[src/rtl/vram_arbiter.sv]
// vram_arbiter: single-port frame-buffer arbiter with priority
// display read > clear engine > write port.
// Ports: clk/rst (sync, active-high); vga_en/vga_x/vga_y scanner in,
// rgb registered pixel out; wr_req/wr_x/wr_y/wr_data in with wr_ack;
// clr_start/clr_color in with busy/clr_done; mem_addr/mem_we/mem_wdata
// out and mem_rdata in (synchronous read, one-cycle latency).
module vram_arbiter #(
    parameter int FB_W = 256,
    parameter int FB_H = 256,
    parameter int DW   = 12,
    parameter int AW   = 16
) (
    input  logic          clk,
    input  logic          rst,
    input  logic          vga_en,
    input  logic [15:0]   vga_x,
    input  logic [15:0]   vga_y,
    output logic [DW-1:0] rgb,
    input  logic          wr_req,
    input  logic [15:0]   wr_x,
    input  logic [15:0]   wr_y,
    input  logic [DW-1:0] wr_data,
    output logic          wr_ack,
    input  logic          clr_start,
    input  logic [DW-1:0] clr_color,
    output logic          busy,
    output logic          clr_done,
    output logic [AW-1:0] mem_addr,
    output logic          mem_we,
    output logic [DW-1:0] mem_wdata,
    input  logic [DW-1:0] mem_rdata
);

    localparam int XSH  = $clog2(FB_W);
    localparam int NPIX = FB_W * FB_H;
    localparam logic [AW-1:0] LAST = AW'(NPIX - 1);

    typedef enum logic {
        S_IDLE,
        S_CLEAR
    } state_t;

    state_t        state_q, state_d;
    logic [32:0]   prev_q, prev_d;
    logic [AW-1:0] ptr_q, ptr_d;
    logic [DW-1:0] color_q, color_d;
    logic          rd_v_q, rd_v_d;
    logic          rd_blank_q, rd_blank_d;
    logic [DW-1:0] rgb_q, rgb_d;
    logic          done_q, done_d;

    logic [32:0]   cur;
    logic          disp_req;
    logic          disp_in;

    function automatic logic in_fb(input logic [15:0] x,
                                   input logic [15:0] y);
        return ({1'b0, x} < 17'(FB_W)) && ({1'b0, y} < 17'(FB_H));
    endfunction

    // y*FB_W as a shift; FB_W is a power of two
    function automatic logic [AW-1:0] pix_addr(input logic [15:0] x,
                                               input logic [15:0] y);
        logic [31:0] a;
        a = (32'(y) << XSH) + 32'(x);
        return a[AW-1:0];
    endfunction

    assign cur      = {vga_en, vga_x, vga_y};
    assign disp_req = (cur != prev_q);
    assign disp_in  = vga_en && in_fb(vga_x, vga_y);

    always_comb begin
        state_d    = state_q;
        prev_d     = prev_q;
        ptr_d      = ptr_q;
        color_d    = color_q;
        rd_v_d     = 1'b0;
        rd_blank_d = rd_blank_q;
        rgb_d      = rgb_q;
        done_d     = 1'b0;
        mem_addr   = '0;
        mem_we     = 1'b0;
        mem_wdata  = '0;
        wr_ack     = 1'b0;

        if (rd_v_q) begin
            rgb_d = rd_blank_q ? '0 : mem_rdata;
        end

        // display owns the port for any cycle the scanner moves
        if (disp_req) begin
            prev_d     = cur;
            rd_v_d     = 1'b1;
            rd_blank_d = !disp_in;
            if (disp_in) begin
                mem_addr = pix_addr(vga_x, vga_y);
            end
        end

        unique case (state_q)
            S_IDLE: begin
                if (clr_start) begin
                    state_d = S_CLEAR;
                    ptr_d   = '0;
                    color_d = clr_color;
                end else if (wr_req && !disp_req) begin
                    wr_ack = 1'b1;
                    if (in_fb(wr_x, wr_y)) begin
                        mem_we    = 1'b1;
                        mem_addr  = pix_addr(wr_x, wr_y);
                        mem_wdata = wr_data;
                    end
                end
            end
            S_CLEAR: begin
                if (!disp_req) begin
                    mem_we    = 1'b1;
                    mem_addr  = ptr_q;
                    mem_wdata = color_q;
                    ptr_d     = ptr_q + 1'b1;
                    if (ptr_q == LAST) begin
                        state_d = S_IDLE;
                        done_d  = 1'b1;
                    end
                end
            end
        endcase

        // keep the memory port quiet while reset is held
        if (rst) begin
            mem_addr  = '0;
            mem_we    = 1'b0;
            mem_wdata = '0;
            wr_ack    = 1'b0;
        end
    end

    always_ff @(posedge clk) begin
        if (rst) begin
            state_q    <= S_IDLE;
            prev_q     <= '0;
            ptr_q      <= '0;
            color_q    <= '0;
            rd_v_q     <= 1'b0;
            rd_blank_q <= 1'b0;
            rgb_q      <= '0;
            done_q     <= 1'b0;
        end else begin
            state_q    <= state_d;
            prev_q     <= prev_d;
            ptr_q      <= ptr_d;
            color_q    <= color_d;
            rd_v_q     <= rd_v_d;
            rd_blank_q <= rd_blank_d;
            rgb_q      <= rgb_d;
            done_q     <= done_d;
        end
    end

    assign rgb      = rgb_q;
    assign busy     = (state_q == S_CLEAR);
    assign clr_done = done_q;

endmodule

[config.mk]
export PLATFORM = ihp-sg13g2
export DESIGN_NAME = vram_arbiter
export DESIGN_NICKNAME = d
export VERILOG_FILES = /design/src/rtl/vram_arbiter.sv
export SDC_FILE = /design/constraint.sdc
export NUM_CORES = 1
export LEC_CHECK = 0
export CAP_MARGIN = 20
export CORE_ASPECT_RATIO = 1.75
export CORE_MARGIN = 17
export CORE_UTILIZATION = 63
export DETAILED_ROUTE_END_ITERATION = 10
export DONT_BUFFER_PORTS = 1
export PLACE_DENSITY = 0.79
export SLEW_MARGIN = 30
export SYNTH_ARGS = -nofsm -noshare
export SYNTH_HDL_FRONTEND = slang
export SYNTH_SLANG_ARGS = --single-unit
[constraint.sdc]
create_clock -name clk -period 1.9 [get_ports clk]
set_input_delay 0 -clock clk [delete_from_list [all_inputs] [get_ports clk]]
set_output_delay 0 -clock clk [all_outputs]
set_load 0.01 [all_outputs]
; ---- Word-level counts from Yosys, hierarchy flattened
; Cells that the tools add are included.
; W data, S select, Z words.
[totals]
regBits = 77
mem_count = 0
inputBits = 105
mem_bits_rw = 0
romBits = 0
latch_bits = 0
[classes]
magnitude_cmp = 4
n_shift = 0
n_eq_ne = 4
mux = 34
mul = 0
bitwise = 1
div = 0
add_sub_neg = 3
reduce_logical = 9
[op_table]
columns = operator, n
row1 = $mux W16, 9
row2 = $mux W12, 6
row3 = $lt A16 B9 Y1 const B, 4
row4 = $pmux W16 S2, 2
row5 = $ne A33 B33 Y1, 1
row6 = $add A16 B16 Y16, 2
row7 = $pmux W12 S2, 1
row8 = $add A16 B1 Y16 const B, 1
row9 = $eq A16 B16 Y1 const B, 1
row10 = $mux W1, 14
row11 = $logic_and A1 B1 Y1, 4
row12 = $ne A2 B2 Y1 const B, 2
row13 = $pmux W1 S2, 2
row14 = $reduce_and A2 Y1, 2
row15 = $reduce_or A3 Y1, 1
row16 = $logic_not A1 Y1, 2
row17 = $not A1 Y1, 1

; ---- Longest topological paths before layout
; Gate-level depths: netlist of the first run.
[logic_depth]
depth_word = 10
depth_mapped = 11
depth_no_buf = 7

; ---- Least setup slack after synthesis of the first run
; No wires, ideal clock.
[synth_timing]
kind = flip-flop to flip-flop
from = reg state_q, in the netlist busy
to = reg ptr_q[15]
path_slack_ns = 0.432
path_stages_with_launch = 10
required_time_ns = 1.782
setup_time_ns = 0.118
path_buffers = 2
synth_period_minus_slack_ns = 1.468
arrival_ns = 1.350
cell_sequence = dfrbpq_1 > buf_2 > and4_1 > nand4_1 > inv_1 > nand4_1 > buf_1 > nor3_2 > nand3_1 > mux2_1
[synth_between]
elab_chain_len = 3
elab_cells_between_ends = 5
cone_classes = 2 x eq/ne / 1 x mux / 1 x bitwise / 1 x reduce/logical
[synth_rtl]
columns = element, line
row1 = start: declaration, 43  ; state_t state_q, state_d;
row2 = start signal: assignment, 150  ; state_q <= state_d;
row3 = $not A1 Y1 (no line), n/a
row4 = $ne A2 B2 Y1 (no line), n/a
row5 = $reduce_and A2 Y1 (no line), n/a
row6 = end signal: assignment, 152  ; ptr_q <= ptr_d;
row7 = end: declaration, 45  ; logic [AW-1:0] ptr_q, ptr_d;
; Parallel ways exist; a longest one is shown, timed or not.
; A chain may end at the register's enable or synchronous reset.

; ---- Worst setup path after layout of the first run
[layout_timing]
from = reg prev_q[2]
to = out mem_addr[15]
[layout_between]
elab_chain_len = 7
elab_cells_between_ends = 10
cone_classes = 1 x eq/ne / 7 x mux / 2 x reduce/logical
[layout_rtl]
columns = element, line
row1 = start: declaration, 44  ; logic [32:0] prev_q, prev_d;
row2 = start signal: assignment, 151  ; prev_q <= prev_d;
row3 = $ne A33 B33 Y1 *, 70  ; assign disp_req = (cur != prev_q);
row4 = $mux W16 / $logic_not A1 Y1 (equally long branches), n/a
row5 = $mux W16 / $logic_and A1 B1 Y1 (equally long branches), "109, 107"
row6 = $mux W16, 107  ; end else if (wr_req && !disp_req) begin
row7 = $mux W16, 103  ; if (clr_start) begin
row8 = $pmux W16 S2 *, 101  ; unique case (state_q)
row9 = $mux W16 *, 131  ; if (rst) begin
row10 = end: declaration, 28  ; output logic [AW-1:0] mem_addr,
; Mark *: on every way between the ends. The rest lies on a longest branch, timed or not.

==> results of run 1 <==
cells by family (layout without fill, tap and decap cells):
| group | Yosys count | in the layout | share of synthesized area (%) |
|---|---|---|---|
| XOR/XNOR | 64 | 64 | 11.7 |
| other | 1 | 77 | 0.0911 |
| multiplexers | 3 | 3 | 0.706 |
| AO/OA/AOI/OAI | 98 | 98 | 12.5 |
| buffers and inverters | 72 | 174 | 7.47 |
| AND/OR/NAND/NOR | 183 | 183 | 20.3 |
| flip-flops | 77 | 77 | 47.3 |
power groups by stage:
| stage | clock [mW] | sequential, mW | combinational, mW |
|---|---|---|---|
| floorplan | 0 | 2.29 | 0.188 |
| global placement | 0 | 2.29 | 0.178 |
| detailed placement | 0 | 2.30 | 0.185 |
| CTS | 1.80 | 2.28 | 0.283 |
| global route | 1.88 | 2.28 | 0.324 |
| finish | 1.80 | 2.28 | 0.298 |
layer usage:
layer   part of all wire (%)  vias up  wire, µm  track usage [%]
Metal1                     -     2023         -                -
Metal2                    60     1994     12200             36.9
Metal3                    35      193      7010             14.7
Metal4                   5.4        2      1090            0.170
Metal5                 0.074        -        15                0
placed cells by master (no fill, tap or decap), drive strengths merged:
cell | Yosys | routed
and3 | 3 | 3
and4 | 3 | 3
nand2 | 41 | 41
mux2 | 3 | 3
dfrbpq | 77 | 77
buf | 35 | 73
a21oi | 26 | 26
or4 | 1 | 1
or2 | 5 | 5
nand3 | 11 | 11
nand4 | 14 | 14
nor4 | 9 | 9
nand2b | 2 | 2
xor2 | 8 | 8
a22oi | 41 | 41
nor2b | 32 | 32
and2 | 4 | 4
nor3 | 14 | 14
inv | 37 | 40
tiehi | 1 | 77
o21ai | 24 | 24
a21o | 4 | 4
nor2 | 44 | 44
dlygate4sd3 | 0 | 61
a221oi | 3 | 3
xnor2 | 56 | 56
worst reg2reg max path, stage by stage (launching register included):
cell and delay [ps]:
dfrbpq_1 200, xnor2_1 110, nand4_1 180, nor4_2 140
nand3_1 150, buf_1 110, buf_1 80, nor4_1 270
buf_1 170, nand3_1 100, a21oi_1 90
per-stage QoR:
step / cells / total power [mW] / worst slack (ps)
after floorplan: 574 / 2.48 / 432
after global placement: 569 / 2.47 / 236
after detailed placement: 569 / 2.48 / 159
after CTS: 654 / 4.37 / 21.5
after global routing: 676 / 4.48 / -60.9
final: 676 / 4.38 / 77.1
state kept, by name (all words and copies together) (netlist names):
name	flops
rgb	12
busy	1
color_q	12
rd_v_q	1
ptr_q	16
clr_done	1
rd_blank_q	1
prev_q	33
final cells by class:
type / instances / area (µm²)
clock buffers: 17 / 749
inverters: 37 / 225
fillers: 382 / 1650
tie cells: 77 / 559
clock inverters: 3 / 16.3
repair buffers: 117 / 1550
multi-input cells: 348 / 3600
flip-flops and latches: 77 / 3770
how the worst max path moves through the flow:
| stage | end | startpoint | slack (ps) |
|---|---|---|---|
| 2_1_floorplan | ptr_q[15]$_SDFFE_PP0P_ | busy$_SDFF_PP0_ | 430 |
| 3_3_place_gp | mem_wdata[2] | prev_q[21]$_SDFFE_PP0P_ | 240 |
| 3_5_place_dp | mem_wdata[2] | prev_q[11]$_SDFFE_PP0P_ | 160 |
| 4_1_cts | mem_addr[14] | prev_q[14]$_SDFFE_PP0P_ | 20 |
| 5_1_grt | mem_addr[5] | prev_q[3]$_SDFFE_PP0P_ | -60 |
| 6_report | mem_addr[15] | prev_q[2]$_SDFFE_PP0P_ | 80 |
repair_timing:
action,4_1_cts,5_1_grt
setup buffers,4,12
endpoints found under the setup margin,23,30
hold buffers,61,0
endpoints found under the hold margin,63,0
resized for setup,4,26
pin swaps,4,14
==> flow_summary.toml, run 1 <==
[worst_setup_path]
crit_top_cell = "buf_1"
cp_data_required_time_ps = 1900
r2r_slack_ps = 180
cpPeakStageDelay_ps = 200
worstPathCellList = "xnor2_1 -> nand4_1 -> nor4_2 -> nand3_1 -> buf_1 -> buf_2 -> nor3_2 -> buf_2 -> buf_1 -> buf_1 -> a22oi_1 -> o21ai_1"
crit_type = "reg -> out"
worst_ep_arrival_time_ps = 1820
critPathMaxFanout = 3
worstReg2RegStart = "prev_q[2]$_SDFFE_PP0P_"
rr_endpoint = "ptr_q[12]$_SDFFE_PP0P_"
reg2reg_depth = 10
start_kind = "flip-flop"
cpLargestDelayFamily = "simple AND/OR/NAND/NOR gates"
crit_cells = 12
end_kind = "output pin"
path_buf_inv = 5
critPathSlowestCell = "dfrbpq_1"

[cells_and_area]
drive_gt1_share_pct = 7.69
area.growth.synth_to_final_pct = 31.5
post-route-util_pct = 86.4
final_cell_area_um2 = 10500
diodes = 0
layout.nets = 780

[clock_tree]
clock_sinks = 77
cts_root_buffer = "buf_8"
worstSkewPairLatency_ps = 300
ctsLongestPathBuffers = 2
tritoncts = "done"
h-tree-depth = 4
numCtsBuffers = 17
clkTransAtPathRegs_ps = 30

[route]
detail-route-antenna-nets = 0
via_per_inst = 6.23
dr.first_iter.drc_count = 437
wl_per_cell_um = 30.0
remaining_drc_errors = 0
routed_wl_um = 20300
num_vias = 4212
drt_first_pass_iters = 4

[yosys]
synth.area.top_cells = "dfrbpq_1 (47%), xnor2_1 (10%), a22oi_1 (5.6%), nor2_1 (4.0%), nand2_1 (3.7%)"
synth_most_common_cell = "dfrbpq_1"
synthesis.instances = 498
ys_types = 32
yosysSeqAreaShare_pct = 47.3
syn_avg_cell_area_um2 = 16.0
syn_area_um2 = 7970
synth_commonest_cells = "dfrbpq_1 (77), xnor2_1 (56), nor2_1 (44)"
yosys.area.top_type = "dfrbpq_1"
synth.top_cell.area_share_pct = 47.3
ys.warnings.count = 1
ys.flop_type = "dfrbpq_1"
synth_seq_cells = 77

[pwr]
clock_power_share_pct = 41.2
pwr-share-seq_pct = 52.0
switching_share_pct = 16.0
cellLeakagePower_nw = 199
pwr_density_cell_nw_per_um2 = 418
max-vdd-ir-drop_mv = 4.22
p_comb_share_pct = 6.8
power_switching_mw = 0.701
p_int_mw = 3.68

[timing]
whs_ps = 48.8
fin_crit_ps = 1820
tightest_slew_ps = 298
setup-tns-final_ps = 0
slew_violations = 0
hold_viol_final = 0
skew_ps = 6.14
setup_violations = 0
relSlewSlack_pct = 88.1
drv_fanout = 1
clock.fmax_mhz = 549
min_period_over_period_pct = 95.9
grt_setup_unrepaired = "yes"

[global_route]
antenna_found_initial = 0
grt_overflow = 0
grt_usage_pct = 12.3
grt_pass1_wl_um = 28900
grt_pass1_vias = 3832
grt_max_degree = 64

[min_path]
hold_class = "in -> reg"
hold-path-endpoint = "color_q[0]$_SDFFE_PP0P_"
min_from = "clr_start"
holdPathStages = 3

[floorplanning]
row_count = 38
coreArea_um2 = 12100
fp.dieW_um = 119
start_util_pct = 65.7
io_pins = 149
dieHeight_um = 183
nWellTaps = 0
die_area_um2 = 21800

[run_status]
outcome = "finished with violations"
violations = "max-fanout violations"

[placed_design]
postPlaceCellArea_um2 = 8370
numPortBuffers = 0
dp_hpwl_um = 13500
place_congestion = 0.526

[flow_run]
maxCapViolCount = 0
No activity file was read; power rests on OpenSTA's default activity.
==> run 2, diff against run 1 <==
Settings changed: CORE_UTILIZATION 63 to 40, PLACE_DENSITY 0.79 to 0.53.
==> flow_summary.toml, run 2 (synthesized netlist as in run 1, its figures left out) <==
[run_status]
outcome = "finished with violations"
violations = "max-fanout violations"

[worst_setup_path]
rr_endpoint = "ptr_q[12]$_SDFFE_PP0P_"
r2r_slack_ps = 270
end_kind = "output pin"
endpoint = "mem_addr[7]"
cp_data_required_time_ps = 1900
worstReg2RegStart = "prev_q[18]$_SDFFE_PP0P_"
start_kind = "flip-flop"
crit_type = "reg -> out"
critPathMaxFanout = 4
worst_ep_arrival_time_ps = 1860
reg2reg_depth = 9
crit_start = "prev_q[18]$_SDFFE_PP0P_"

[floorplanning]
row_count = 48
coreArea_um2 = 19200
io_pins = 149
die_area_um2 = 31100
fp.dieW_um = 141
nWellTaps = 0
dieHeight_um = 221
start_util_pct = 41.4

[placed_design]
place_congestion = 0.504
numPortBuffers = 0
dp_hpwl_um = 14300
postPlaceCellArea_um2 = 8360

[global_route]
grt_pass1_wl_um = 28300
grt_usage_pct = 8.43
antenna_found_initial = 0
grt_pass1_vias = 3750
grt_overflow = 0
grt_max_degree = 60

[route]
drt_first_pass_iters = 4
num_vias = 3870
via_per_inst = 5.79
remaining_drc_errors = 0
dr.first_iter.drc_count = 186
detail-route-antenna-nets = 0
wl_per_cell_um = 29.0
routed_wl_um = 19400

[clock_tree]
clock_sinks = 77
numCtsBuffers = 17
cts_root_buffer = "buf_8"
tritoncts = "done"
worstSkewPairLatency_ps = 290
ctsLongestPathBuffers = 2
h-tree-depth = 4
clkTransAtPathRegs_ps = 30

[flow_run]
maxCapViolCount = 0

[cells_and_area]
final_cell_area_um2 = 10300
drive_gt1_share_pct = 7.49
post-route-util_pct = 53.7
reg.largest.list = "prev_q x33, ptr_q x16"
mostFrequentLayoutCells = "dfrbpq_1 (77), tiehi (77), dlygate4sd3_1 (60), xnor2_1 (56), nor2_1 (44)"
area.growth.synth_to_final_pct = 29.6
largest_register_ffs = 33
largest-register = "prev_q"
diodes = 0
layout.nets = 772

[pwr]
max-vdd-ir-drop_mv = 6.41
clock_power_share_pct = 41.3
switching_share_pct = 15.8
pwr_density_cell_nw_per_um2 = 423
p_int_mw = 3.68
pwr-share-seq_pct = 52.1
cellLeakagePower_nw = 622
power_switching_mw = 0.690
p_comb_share_pct = 6.6

[timing]
drv_fanout = 1
tightest_slew_ps = 280
clock.fmax_mhz = 537
fin_crit_ps = 1860
slew_violations = 0
min_period_over_period_pct = 98.0
grt_setup_unrepaired = "yes"
skew_ps = 5.69
hold_viol_final = 0
setup_violations = 0
relSlewSlack_pct = 88.8
setup-tns-final_ps = 0

[min_path]
min_from = "clr_start"
hold_class = "in -> reg"
## run 2: cell types whose count changed in the layout (fill, tap and decap cells not counted), sizes merged
cell	delta
buf	-7
dlygate4sd3	-1
## run 2: layer usage
metal   up-vias  GRT usage, %  wire (µm)
Metal1     2007             -          -
Metal2     1770          24.4      11400
Metal3       93          10.6       7140
Metal4        0         0.326        884
Metal5        -             0          0
## run 2: repair_timing
action,CTS,global route
resized for setup,6,17
hold buffers,60,0
setup buffers,8,3
hold endpoints to repair,63,0
endpoints found under the setup margin,29,29
pin swaps,9,5
## run 2: area by class of cell
class                           count  area (µm²)
Multi-Input combinational cell    348        3600
Tie cell                           77         559
Timing Repair Buffer              109        1420
Clock buffer                       17         749
Sequential cell                    77        3770
Clock inverter                      3        16.3
Inverter                           37         223
Fill cell                        1080        8910
## run 2: stage by stage
stage	cells	hold WS, ps	power [mW]	setup WS, ps
after global routing	668	64.4	4.50	-162
after floorplan	574	90.1	2.48	432
final	668	55.9	4.37	38.2
after detailed placement	567	85.0	2.48	127
after CTS	655	18.2	4.40	-29.0
after global placement	567	84.2	2.48	184
## run 2: power groups by stage
| stage | Sequential, mW | Clock [mW] | Combinational, mW |
|---|---|---|---|
| global route | 2.28 | 1.90 | 0.319 |
| CTS | 2.28 | 1.84 | 0.282 |
| global placement | 2.29 | 0 | 0.188 |
| floorplan | 2.29 | 0 | 0.188 |
| detailed placement | 2.30 | 0 | 0.189 |
| finish | 2.28 | 1.80 | 0.286 |
## run 2: worst min-delay path by stage
stage                               endpoint  slack, ps  cells past startpoint
floorplan            prev_q[10]$_SDFFE_PP0P_         90                      1
global placement     color_q[8]$_SDFFE_PP0P_         80                      1
detailed placement   color_q[8]$_SDFFE_PP0P_         90                      1
CTS                  color_q[0]$_SDFFE_PP0P_         20                      3
global route         color_q[0]$_SDFFE_PP0P_         60                      3
finish              color_q[10]$_SDFFE_PP0P_         60                      3
## run 2: worst max-delay path, stage by stage, from the launching register on
cell	delay (ps)
dfrbpq_1	170
xnor2_1	90
nand4_1	160
nor4_2	220
nand3_1	200
buf_2	130
nor4_2	130
buf_2	130
inv_4	40
buf_2	70
o21ai_1	210
==> run 3, diff against run 2 <==
Clock period 1.9 ns to 2.41 ns, I/O delays scaled along.
==> flow_summary.toml, run 3 (synthesized netlist as in run 1, its figures left out) <==
[worst_setup_path]
start_kind = "flip-flop"
worst_ep_arrival_time_ps = 2070
crit_top_cell = "nor4_2"
end_kind = "output pin"
critPathMaxFanout = 8
critPathSlowestCell = "nor4_2"
cp_data_required_time_ps = 2410
crit_type = "reg -> out"
worstPathCellList = "xnor2_1 -> nand4_1 -> nor4_2 -> nand3_1 -> nor4_2 -> buf_2 -> buf_1 -> a22oi_1 -> inv_1"
cpPeakStageDelay_ps = 340

[placed_design]
numPortBuffers = 0
place_congestion = 0.515
dp_hpwl_um = 14100

[clock_tree]
h-tree-depth = 4
clock_sinks = 77
tritoncts = "done"
cts_setup_buffers = 0
clkTransAtPathRegs_ps = 30
cts_root_buffer = "buf_8"
ctsLongestPathBuffers = 2
numCtsBuffers = 17
worstSkewPairLatency_ps = 300
postCtsResizedCells = 0

[timing]
fin_crit_ps = 2070
tightest_slew_ps = 389
drv_fanout = 1
skew_ps = 9.95
setup_violations = 0
setup-tns-final_ps = 0
relSlewSlack_pct = 84.5
hold_viol_final = 0
min_period_over_period_pct = 85.7
grt_setup_unrepaired = "no"
slew_violations = 0
clock.fmax_mhz = 484

[cells_and_area]
layout.nets = 755
drive_gt1_share_pct = 3.69
reg.largest.list = "prev_q x33, ptr_q x16"
mostFrequentLayoutCells = "dfrbpq_1 (77), tiehi (77), dlygate4sd3_1 (64), xnor2_1 (56), nor2_1 (44)"
nFillCells = 1065
diodes = 0
largest-register = "prev_q"
area.growth.synth_to_final_pct = 27.3
largest_register_ffs = 33

[route]
wl_metal2_um = 11300
dr.first_iter.drc_count = 215
routed_wl_um = 19100
remaining_drc_errors = 0
route.metal3.wl_um = 7080
wl_per_cell_um = 29.4
detail-route-antenna-nets = 0
via_per_inst = 5.85
wl_metal4_um = 726
num_vias = 3808
drt_first_pass_iters = 5

[global_route]
antenna_found_initial = 0
grt_pass1_wl_um = 28100
grt_max_degree = 63
grt_pass1_vias = 3744
grt_overflow = 0
grt_usage_pct = 8.40

[run_status]
violations = "max-fanout violations"
outcome = "finished with violations"

[pwr]
total_power_mw = 3.44
max-vdd-ir-drop_mv = 4.42
cellLeakagePower_nw = 636
pwr_density_cell_nw_per_um2 = 339

[floorplanning]
coreArea_um2 = 19200
nWellTaps = 0
io_pins = 149
start_util_pct = 41.4
dieHeight_um = 221
fp.dieW_um = 141
row_count = 48
die_area_um2 = 31100

[flow_run]
maxCapViolCount = 0

[min_path]
hold_class = "in -> reg"
==> run 3: changes by cell type in the layout (fill, tap and decap cells not counted) <==
cell	delta
buf_2	-13
inv_1	+9
inv_2	-9
buf_1	-4
dlygate4sd3_1	+4
buf_8	-3
buf_4	-1
==> run 3: worst max-delay path, delay by kind of cell, from the launching register on <==
family	cells	cell delay, ps
and+or+nand+nor	4	930
buffers and inverters	3	450
xor gates and xnor gates	1	90
AOI/OAI and AO/OA	1	120
DFF	1	180
==> run 3: worst paths after layout <==
kind / start / to / slack, ps / depth (start not counted)
max: prev_q[4]$_SDFFE_PP0P_ / mem_wdata[2] / 340 / 9
min: clr_start / color_q[1]$_SDFFE_PP0P_ / 40 / 3
max reg2reg: prev_q[4]$_SDFFE_PP0P_ / clr_done$_SDFF_PP0_ / 590 / 8
min reg2reg: color_q[9]$_SDFFE_PP0P_ / color_q[9]$_SDFFE_PP0P_ / 300 / 2
==> run 3: cell type report <==
cell class / instances / area (µm²) / area share [%]
Sequential cell: 77 / 3770 / 37.2
Multi-Input combinational cell: 348 / 3600 / 35.4
Timing Repair Buffer: 92 / 1250 / 12.3
Clock buffer: 17 / 749 / 7.38
Tie cell: 77 / 559 / 5.51
Inverter: 37 / 207 / 2.04
Clock inverter: 3 / 16.3 / 0.161
==> run 3: where the power goes <==
| part | switching (mW) | total (mW) | internal [mW] |
|---|---|---|---|
| combinational | 0.102 | 0.228 | 0.126 |
| clock | 0.424 | 1.42 | 0.996 |
| sequential | 0.0155 | 1.80 | 1.78 |
==> run 3: metrics by stage <==
| step | std cells | setup slack (ps) | utilization (%) | hold slack (ps) | area, µm² |
|---|---|---|---|---|---|
| global placement | 557 | 663 | 42.9 | 81.0 | 8270 |
| floorplan | 574 | 942 | - | 90.1 | 8520 |
| finish | 651 | 345 | 52.7 | 35.8 | 10100 |
| detailed placement | 557 | 614 | 42.9 | 84.9 | 8270 |
| CTS | 641 | 315 | 52.4 | 22.5 | 10100 |
| global route | 651 | 139 | 52.7 | 18.2 | 10100 |
==> run 3: metal layers <==
layer   part of all wire (%)  GRT usage (%)
Metal2                    59           24.0
Metal3                    37           10.8
Metal4                   3.8          0.326
Metal5                     0              0
==> run 3: timing repair <==
action / in CTS / in global routing
endpoints found under the setup margin: 0 / 0
hold endpoints to repair: 62 / 0
hold buffers: 64 / 0
